### src/rtl/gate_and.sv
// Bitwise AND leaf element: combinational A & B plus a one-cycle registered copy
// with valid pulse, all-zero / all-ones flags and a set-bit count.
module gate_and #(
    parameter int N = 4
) (
    input  logic                     clk,
    input  logic                     rst,
    input  logic [N-1:0]             A,
    input  logic [N-1:0]             B,
    input  logic                     in_valid,
    output logic [N-1:0]             F,
    output logic [N-1:0]             F_q,
    output logic                     out_valid,
    output logic                     all_zero_q,
    output logic                     all_ones_q,
    output logic [$clog2(N+1)-1:0]   ones_q
);

    localparam int CW = $clog2(N + 1);

    // Count of set bits; the count width holds the value N itself.
    function automatic logic [CW-1:0] popcount(input logic [N-1:0] v);
        logic [CW-1:0] cnt;
        cnt = {CW{1'b0}};
        for (int i = 0; i < N; i++) begin
            cnt = cnt + CW'(v[i]);
        end
        return cnt;
    endfunction

    logic [N-1:0]  and_s;
    logic          zero_s;
    logic          ones_flag_s;
    logic [CW-1:0] count_s;

    logic [N-1:0]  f_r;
    logic          valid_r;
    logic          zero_r;
    logic          ones_flag_r;
    logic [CW-1:0] count_r;

    // F is never gated by reset so X propagation follows plain four-state AND.
    assign and_s = A & B;
    assign F     = and_s;

    // Derive the flags and the count that get captured alongside the result.
    always_comb begin
        zero_s      = 1'b0;
        ones_flag_s = 1'b0;
        count_s     = popcount(and_s);
        if (and_s == {N{1'b0}}) begin
            zero_s = 1'b1;
        end else begin
            zero_s = 1'b0;
        end
        if (and_s == {N{1'b1}}) begin
            ones_flag_s = 1'b1;
        end else begin
            ones_flag_s = 1'b0;
        end
    end

    // Capture register: reset wins over in_valid; idle cycles hold data and drop valid.
    always_ff @(posedge clk) begin
        if (rst) begin
            f_r         <= {N{1'b0}};
            valid_r     <= 1'b0;
            zero_r      <= 1'b0;
            ones_flag_r <= 1'b0;
            count_r     <= {CW{1'b0}};
        end else if (in_valid) begin
            f_r         <= and_s;
            valid_r     <= 1'b1;
            zero_r      <= zero_s;
            ones_flag_r <= ones_flag_s;
            count_r     <= count_s;
        end else begin
            valid_r     <= 1'b0;
        end
    end

    assign F_q        = f_r;
    assign out_valid  = valid_r;
    assign all_zero_q = zero_r;
    assign all_ones_q = ones_flag_r;
    assign ones_q     = count_r;

endmodule

### config.mk
export PLATFORM = ihp-sg13g2
export DESIGN_NAME = gate_and
export DESIGN_NICKNAME = d
export VERILOG_FILES = /design/src/rtl/gate_and.sv
export SDC_FILE = /design/constraint.sdc
export NUM_CORES = 1
export LEC_CHECK = 0
export BUFFER_PORTS_ARGS = -buffer_cell sg13g2_buf_2
export CAP_MARGIN = 25
export CORE_AREA = 20 20 83 86
export CTS_CLUSTER_SIZE = 8
export DETAILED_ROUTE_END_ITERATION = 10
export DIE_AREA = 0 0 103 106
export PLACE_DENSITY_LB_ADDON = 0.08
export SYNTH_ARGS = -nofsm -noshare
export SYNTH_HDL_FRONTEND = slang
export SYNTH_SLANG_ARGS = --single-unit
### constraint.sdc
create_clock -name clk -period 1.85 [get_ports clk]
set_input_delay 0.37 -clock clk [delete_from_list [all_inputs] [get_ports clk]]
set_output_delay 0.37 -clock clk [all_outputs]
set_load 0.02 [all_outputs]
==> summary.md, run 1 <==
| Metric | Value |
|---|---|
| Status | completed |
| First-pass GRT wire length | 2865 µm |
| Critical Path AT | ~700 ps |
| Crit path cell chain | buf_2 -> nand2_2 -> inv_1 -> buf_2 |
| Slew HR | 0.9357 |
| Gr ovfl total | 0 |
| Max stage delay on crit path | 110 ps |
| Worst slew pin tran | 161.1 ps |
| Final max-slew violation count | 0 |
| FF+latch count, synth | 9 |
| Setup CP Type | in -> out |
| Critical-path top delay cell | buf_2 |
| Total CTS buffers | 3 |
| Die ar. | roughly 0.011 mm² |
| Max H-tree Level | 1 |
| Number of global-route vias before repair | 447 |
| Worst EP required | 1480 ps |
| CTS Hold Bufs | 0 |
| Total Wirelength | 1990 µm |
| Hold Path End | F_q[1]$_SDFFE_PP0P_ |
| Via count | roughly 430 |
| Routed length on Metal2 | 1014 µm |
| Hold Path Class | reg -> reg |
| Die Y | 106 µm |
| Post-DP HPWL | 1690 µm |
| Static leakage | 0.1647 µW |
| TritonRoute pass-1 iters | 4 |
| Clock-pin slew on the worst setup and hold paths | ~60 ps |
| CTS tree | done |
| Total track usage | 0.02572 |
| RSZ-0062 raised after global routing | false |
| Ant. Diodes | 0 |
| DR vias/cell | roughly 4.7 |
| Crit path capture type | output port |
| Part of the Yosys area used for sequential elements | 0.5181 |
| Latest clock arrival within the worst-skew pair | 160 ps |
| Post-CTS setup buffers | 0 |
| Fmax | just over 0.9 GHz |
| Worst vdd ir | 1067 µV |
| Root buffer cell | buf_2 |
| Clk buf depth | 2 |
| Initial antenna violation count | 0 |
| Syn Area/Cell | 15.76 µm² |
| PwrDens | around 350 mW/mm² |
| Clk_skew | 0 ps |
| Die Wd | 103 µm |
| # setup viols final | 0 |
| Share of cells above drive strength 1 | 0.3333 |
| Worst Hold Depth | 2 |
| Placed Cells | 86 |
| Wire length on Metal3 | ~980 µm |
| R2R cell count | 3 |
| Cell Count, Final, Fillers Out | 90 |
| Post-DRT Antenna Nets | 0 |
| WL/cell | 22.11 µm |
| Max Cap Viol | 0 |
| Gpl congestion | a little over 0.5 |
| Startpoint types | input port |
| Total negative slack | 0 ps |
| Largest net degree at the start of global routing | 9 |
| Post-CTS sizing | 0 |
| Post-route worst hold slack | 310.3 ps |
| Initial Util | 0.2255 |
| Period utilization | 0.5779 |
| Hold Startpoint | F_q[1]$_SDFFE_PP0P_ |
| DRC | 0 |
| R2r setup slk | 1330 ps |
| Clock sinks | 9 |
| Syn-to-layout area delta | 36.03% |
| PortBufs | 24 |
| YS warnings | 1 |
| Yosys cell types | 17 |
| IO Count | 25 |
| Fin. Hold Viols | 0 |
| Layout Nets | 102 |
| Area of the mapped netlist | 851.0 µm² |
| # rows | 16 |
| Most used cell, CP | buf_2 |
| Final Util | 0.3067 |
| Tmin final | 1069 ps |
| RR Startpoint | all_ones_q$_SDFFE_PP0P_ |
| Routed length on Metal4 | 0 µm |
| CP max FO | 4 |
| Total core area | 0.003774 mm² |
| RR Endpoint | all_ones_q$_SDFFE_PP0P_ |
| Syn Inst Count | 54 |
| Tap Cells | 0 |
| Max-fanout violation count | 0 |
| Detailed Route Iter0 Violations | 9 |
==> cell families (layout without fill, tap and decap cells) <==
family	after synthesis	in the layout	share of synthesized area
simple gates	23	23	0.2516
compound gates	11	11	0.1194
flops	9	9	0.5181
buf+inv	7	35	0.05117
xor+xnor	3	3	0.05117
other cells	1	9	0.008529
==> worst max-delay path: cells and delay by family <==
family | cells | cell delay, ps
buffers and inverters | 3 | 250
and+or+nand+nor | 1 | 80
==> stage by stage <==
stage / cell area (µm²) / total power (µW) / worst slack [ps]
3_3_place_gp: 1125 / 331.9 / 772.3
4_1_cts: 1158 / 412.6 / 763.7
3_5_place_dp: 1125 / 331.8 / 763.9
5_1_grt: 1158 / 423.0 / 739.4
2_1_floorplan: 909.0 / 306.6 / 922.5
6_report: 1158 / 408.2 / 780.8
==> registers in the layout, indices dropped and copies added (netlist names) <==
register / cells
all_ones_q: 1
F_q: 4
ones_q: 2
out_valid: 1
all_zero_q: 1
==> cell type report <==
class / count / area, µm²
Timing Repair Buffer: 26 / 232.2
Inverter: 5 / 27.22
Tie cell: 9 / 65.32
Multi-Input combinational cell: 37 / 359.3
Fill cell: 276 / 2616
Sequential cell: 9 / 440.9
Clock buffer: 3 / 27.22
Clock inverter: 1 / 5.443
==> cell usage after synthesis, drive strengths merged <==
master | count | area, µm²
buf | 2 | 16.33
nand2 | 9 | 72.58
nor2 | 2 | 14.52
nor2b | 2 | 18.14
a21oi | 8 | 72.58
nand3b | 2 | 25.40
tiehi | 1 | 7.258
nor3 | 1 | 16.33
nand2b | 5 | 45.36
dfrbpq | 9 | 440.9
inv | 5 | 27.22
o21ai | 2 | 18.14
xnor2 | 3 | 43.55
a22oi | 1 | 10.85
nand4 | 2 | 21.77
==> routing by layer <==
| metal | global-route usage | vias to the layer above | part of all wire |
|---|---|---|---|
| Metal1 | - | 247 | - |
| Metal5 | 0 | - | 0 |
| Metal4 | 0 | 0 | 0 |
| Metal3 | 0.04674 | 0 | 0.49 |
| Metal2 | 0.05747 | 179 | 0.51 |
==> placed cells by master (no fill, tap or decap) <==
cell type  instances
nand3b_1           2
a21oi_1            8
nor3_2             1
nand2b_1           5
buf_1              2
dfrbpq_1           9
nand4_1            2
nor2b_1            2
a22oi_1            1
nor2_1             2
buf_2             27
tiehi              9
nand2_1            7
nand2_2            2
o21ai_1            2
inv_1              6
xnor2_1            3
==> worst max-delay path by stage <==
stage | startpoint | cells past startpoint | slack, ps | endpoint
after floorplan | B[3] | 2 | 920 | F[3]
after global placement | B[0] | 4 | 770 | F[0]
after detailed placement | B[0] | 4 | 760 | F[0]
after CTS | B[0] | 4 | 760 | F[0]
after global routing | B[0] | 4 | 740 | F[0]
final | B[0] | 4 | 780 | F[0]
==> where the power goes <==
part | switching (µW) | internal (µW) | total (µW)
clock | 48.4 | 34.0 | 82.6
sequential | 2.10 | 271 | 273
combinational | 30.3 | 22.4 | 52.7
total | 80.8 | 327 | 408
Note: power is estimated with default switching activity, not from simulation.
==> run 2, diff against run 1 <==
Clock period 1.85 ns to 0.9 ns, I/O delays scaled along.
==> summary.md, run 2 (same netlist as run 1, synthesis figures left out) <==
| Metric | Value |
|---|---|
| Status | completed |
| Max Cap Viol | 0 (unchanged) |
| Post-DRT Antenna Nets | 0 (unchanged) |
| Fin. Hold Viols | 0 (unchanged) |
| First-pass GRT wire length | 2779 µm (-3.0%) |
| Gpl congestion | 0.4900 (-3.2%) |
| Latest clock arrival within the worst-skew pair | 160 ps (about the same) |
| Root buffer cell | buf_2 |
| CTS tree | done |
| Via count | 425 (-0.23%) |
| Max-fanout violation count | 0 (unchanged) |
| Total CTS buffers | 3 (unchanged) |
| Slew HR | 0.9394 (+0.003663) |
| Clk_skew | 0 ps (unchanged) |
| Total core area | 0.003774 mm² (unchanged) |
| Initial antenna violation count | 0 (unchanged) |
| TritonRoute pass-1 iters | 4 (unchanged) |
| Commonest non-fill, non-tap cell in the layout | buf_2 |
| CP max FO | 4 (unchanged) |
| Final Instance Area | 0.001165 mm² (+0.63%) |
| Fmax | 1.469 GHz |
| Die Wd | 103 µm (unchanged) |
| Layout Nets | 103 (+0.98%) |
| Hold Path Class | in -> reg |
| Die Y | 106 µm (unchanged) |
| Post-DP HPWL | 1679 µm (-0.65%) |
| Tap Cells | 0 (unchanged) |
| Critical Path AT | 500 ps (-200 ps) |
| # setup viols final | 0 (unchanged) |
| CTS Hold Bufs | 0 (unchanged) |
| Startpoint types | input port |
| Number of global-route vias before repair | 434 (-2.9%) |
| Crit path capture type | output port |
| Post-CTS sizing | 0 (unchanged) |
| Setup CP Type | in -> out |
| Most frequent cells in the layout | 27 x buf_2, 9 x dfrbpq_1, 9 x tiehi |
| Total negative slack | 0 ps (unchanged) |
| Cell Count, Final, Fillers Out | 91 (+1.1%) |
| Post-DP Area | 0.001132 mm² (+0.65%) |
| Max FFs per register | 4 (unchanged) |
| Placed Cells | 87 (+1.2%) |
| # rows | 16 (unchanged) |
| DRC | 0 (unchanged) |
| Worst slew pin tran | 152.0 ps (-9.186 ps) |
| Worst EP required | 720 ps (-760 ps) |
| Total Wirelength | 1929 µm (-3.1%) |
| Period utilization | 0.7562 |
| Static leakage | 0.1644 µW (-0.17%) |
| WL/cell | 21.20 µm (-4.1%) |
| Total track usage | 0.02553 (-0.0001927) |
| Clock sinks | 9 (unchanged) |
| DR vias/cell | 4.670 (-1.3%) |
| Max H-tree Level | 1 (unchanged) |
| IO Count | 25 (unchanged) |
| Gr ovfl total | 0 (unchanged) |
| Clock-pin slew on the worst setup and hold paths | 60 ps (about the same) |
| Post-CTS setup buffers | 0 (unchanged) |
| Worst vdd ir | 3282 µV (+210%) |
| PwrDens | 713.1 mW/mm² (+100%) |
| Largest net degree at the start of global routing | 9 (unchanged) |
| Clk buf depth | 2 (unchanged) |
| RSZ-0062 raised after global routing | false |
| Share of cells above drive strength 1 | 0.3297 (-0.003663) |
| Die ar. | 0.01092 mm² (unchanged) |
| Syn-to-layout area delta | 36.89% |
| Detailed Route Iter0 Violations | 34 (+25) |
| Ant. Diodes | 0 (unchanged) |
| Tmin final | 680.6 ps |
| Final max-slew violation count | 0 (unchanged) |
| PortBufs | 24 (unchanged) |
| Initial Util | 0.2255 (unchanged) |
## run 2: stage by stage
| stage | power (µW) | util | hold slack, ps | worst slack, ps |
|---|---|---|---|---|
| 5_1_grt | 864.5 | 0.3087 | 159.6 | 175.4 |
| 6_report | 830.6 | 0.3087 | 171.6 | 219.4 |
| 3_5_place_dp | 682.4 | 0.3000 | 296.9 | 69.91 |
| 4_1_cts | 840.5 | 0.3087 | 169.6 | 203.3 |
| 2_1_floorplan | 630.2 | - | 232.7 | 227.5 |
| 3_3_place_gp | 683.3 | 0.3000 | 296.2 | 69.24 |
## run 2: per-layer routing
layer / vias to the layer above / GRT usage / routed length [µm]
Metal2: 170 / 0.06299 / 1000
Metal5: - / 0 / 0
Metal3: 4 / 0.04213 / 914
Metal1: 251 / - / -
Metal4: 0 / 0 / 14
## run 2: path summary, 6_finish.rpt
kind | start | end | slack (ps) | cells after the start
max | B[0] | F[0] | 220 | 4
min | rst | F_q[2]$_SDFFE_PP0P_ | 170 | 2
max reg2reg | all_ones_q$_SDFFE_PP0P_ | all_ones_q$_SDFFE_PP0P_ | 370 | 3
min reg2reg | F_q[1]$_SDFFE_PP0P_ | F_q[1]$_SDFFE_PP0P_ | 310 | 2
## run 2: area by class of cell
cell class	count	area, µm²
fillers	271	2609
flip-flops and latches	9	440.9
multi-input cells	37	359.3
repair buffers	27	239.5
tie cells	9	65.32
clock buffers	3	27.22
inverters	5	27.22
clock inverters	1	5.443
## run 2: where the power goes
part	total (µW)	internal, µW	switching [µW]
clock network	160	69.6	89.9
registers	562	558	4.76
logic	109	46.6	62.0
## run 2: critical path, stage by stage
cell     delay, ps
buf_2           60
nand2_2         80
inv_1           70
buf_2          110
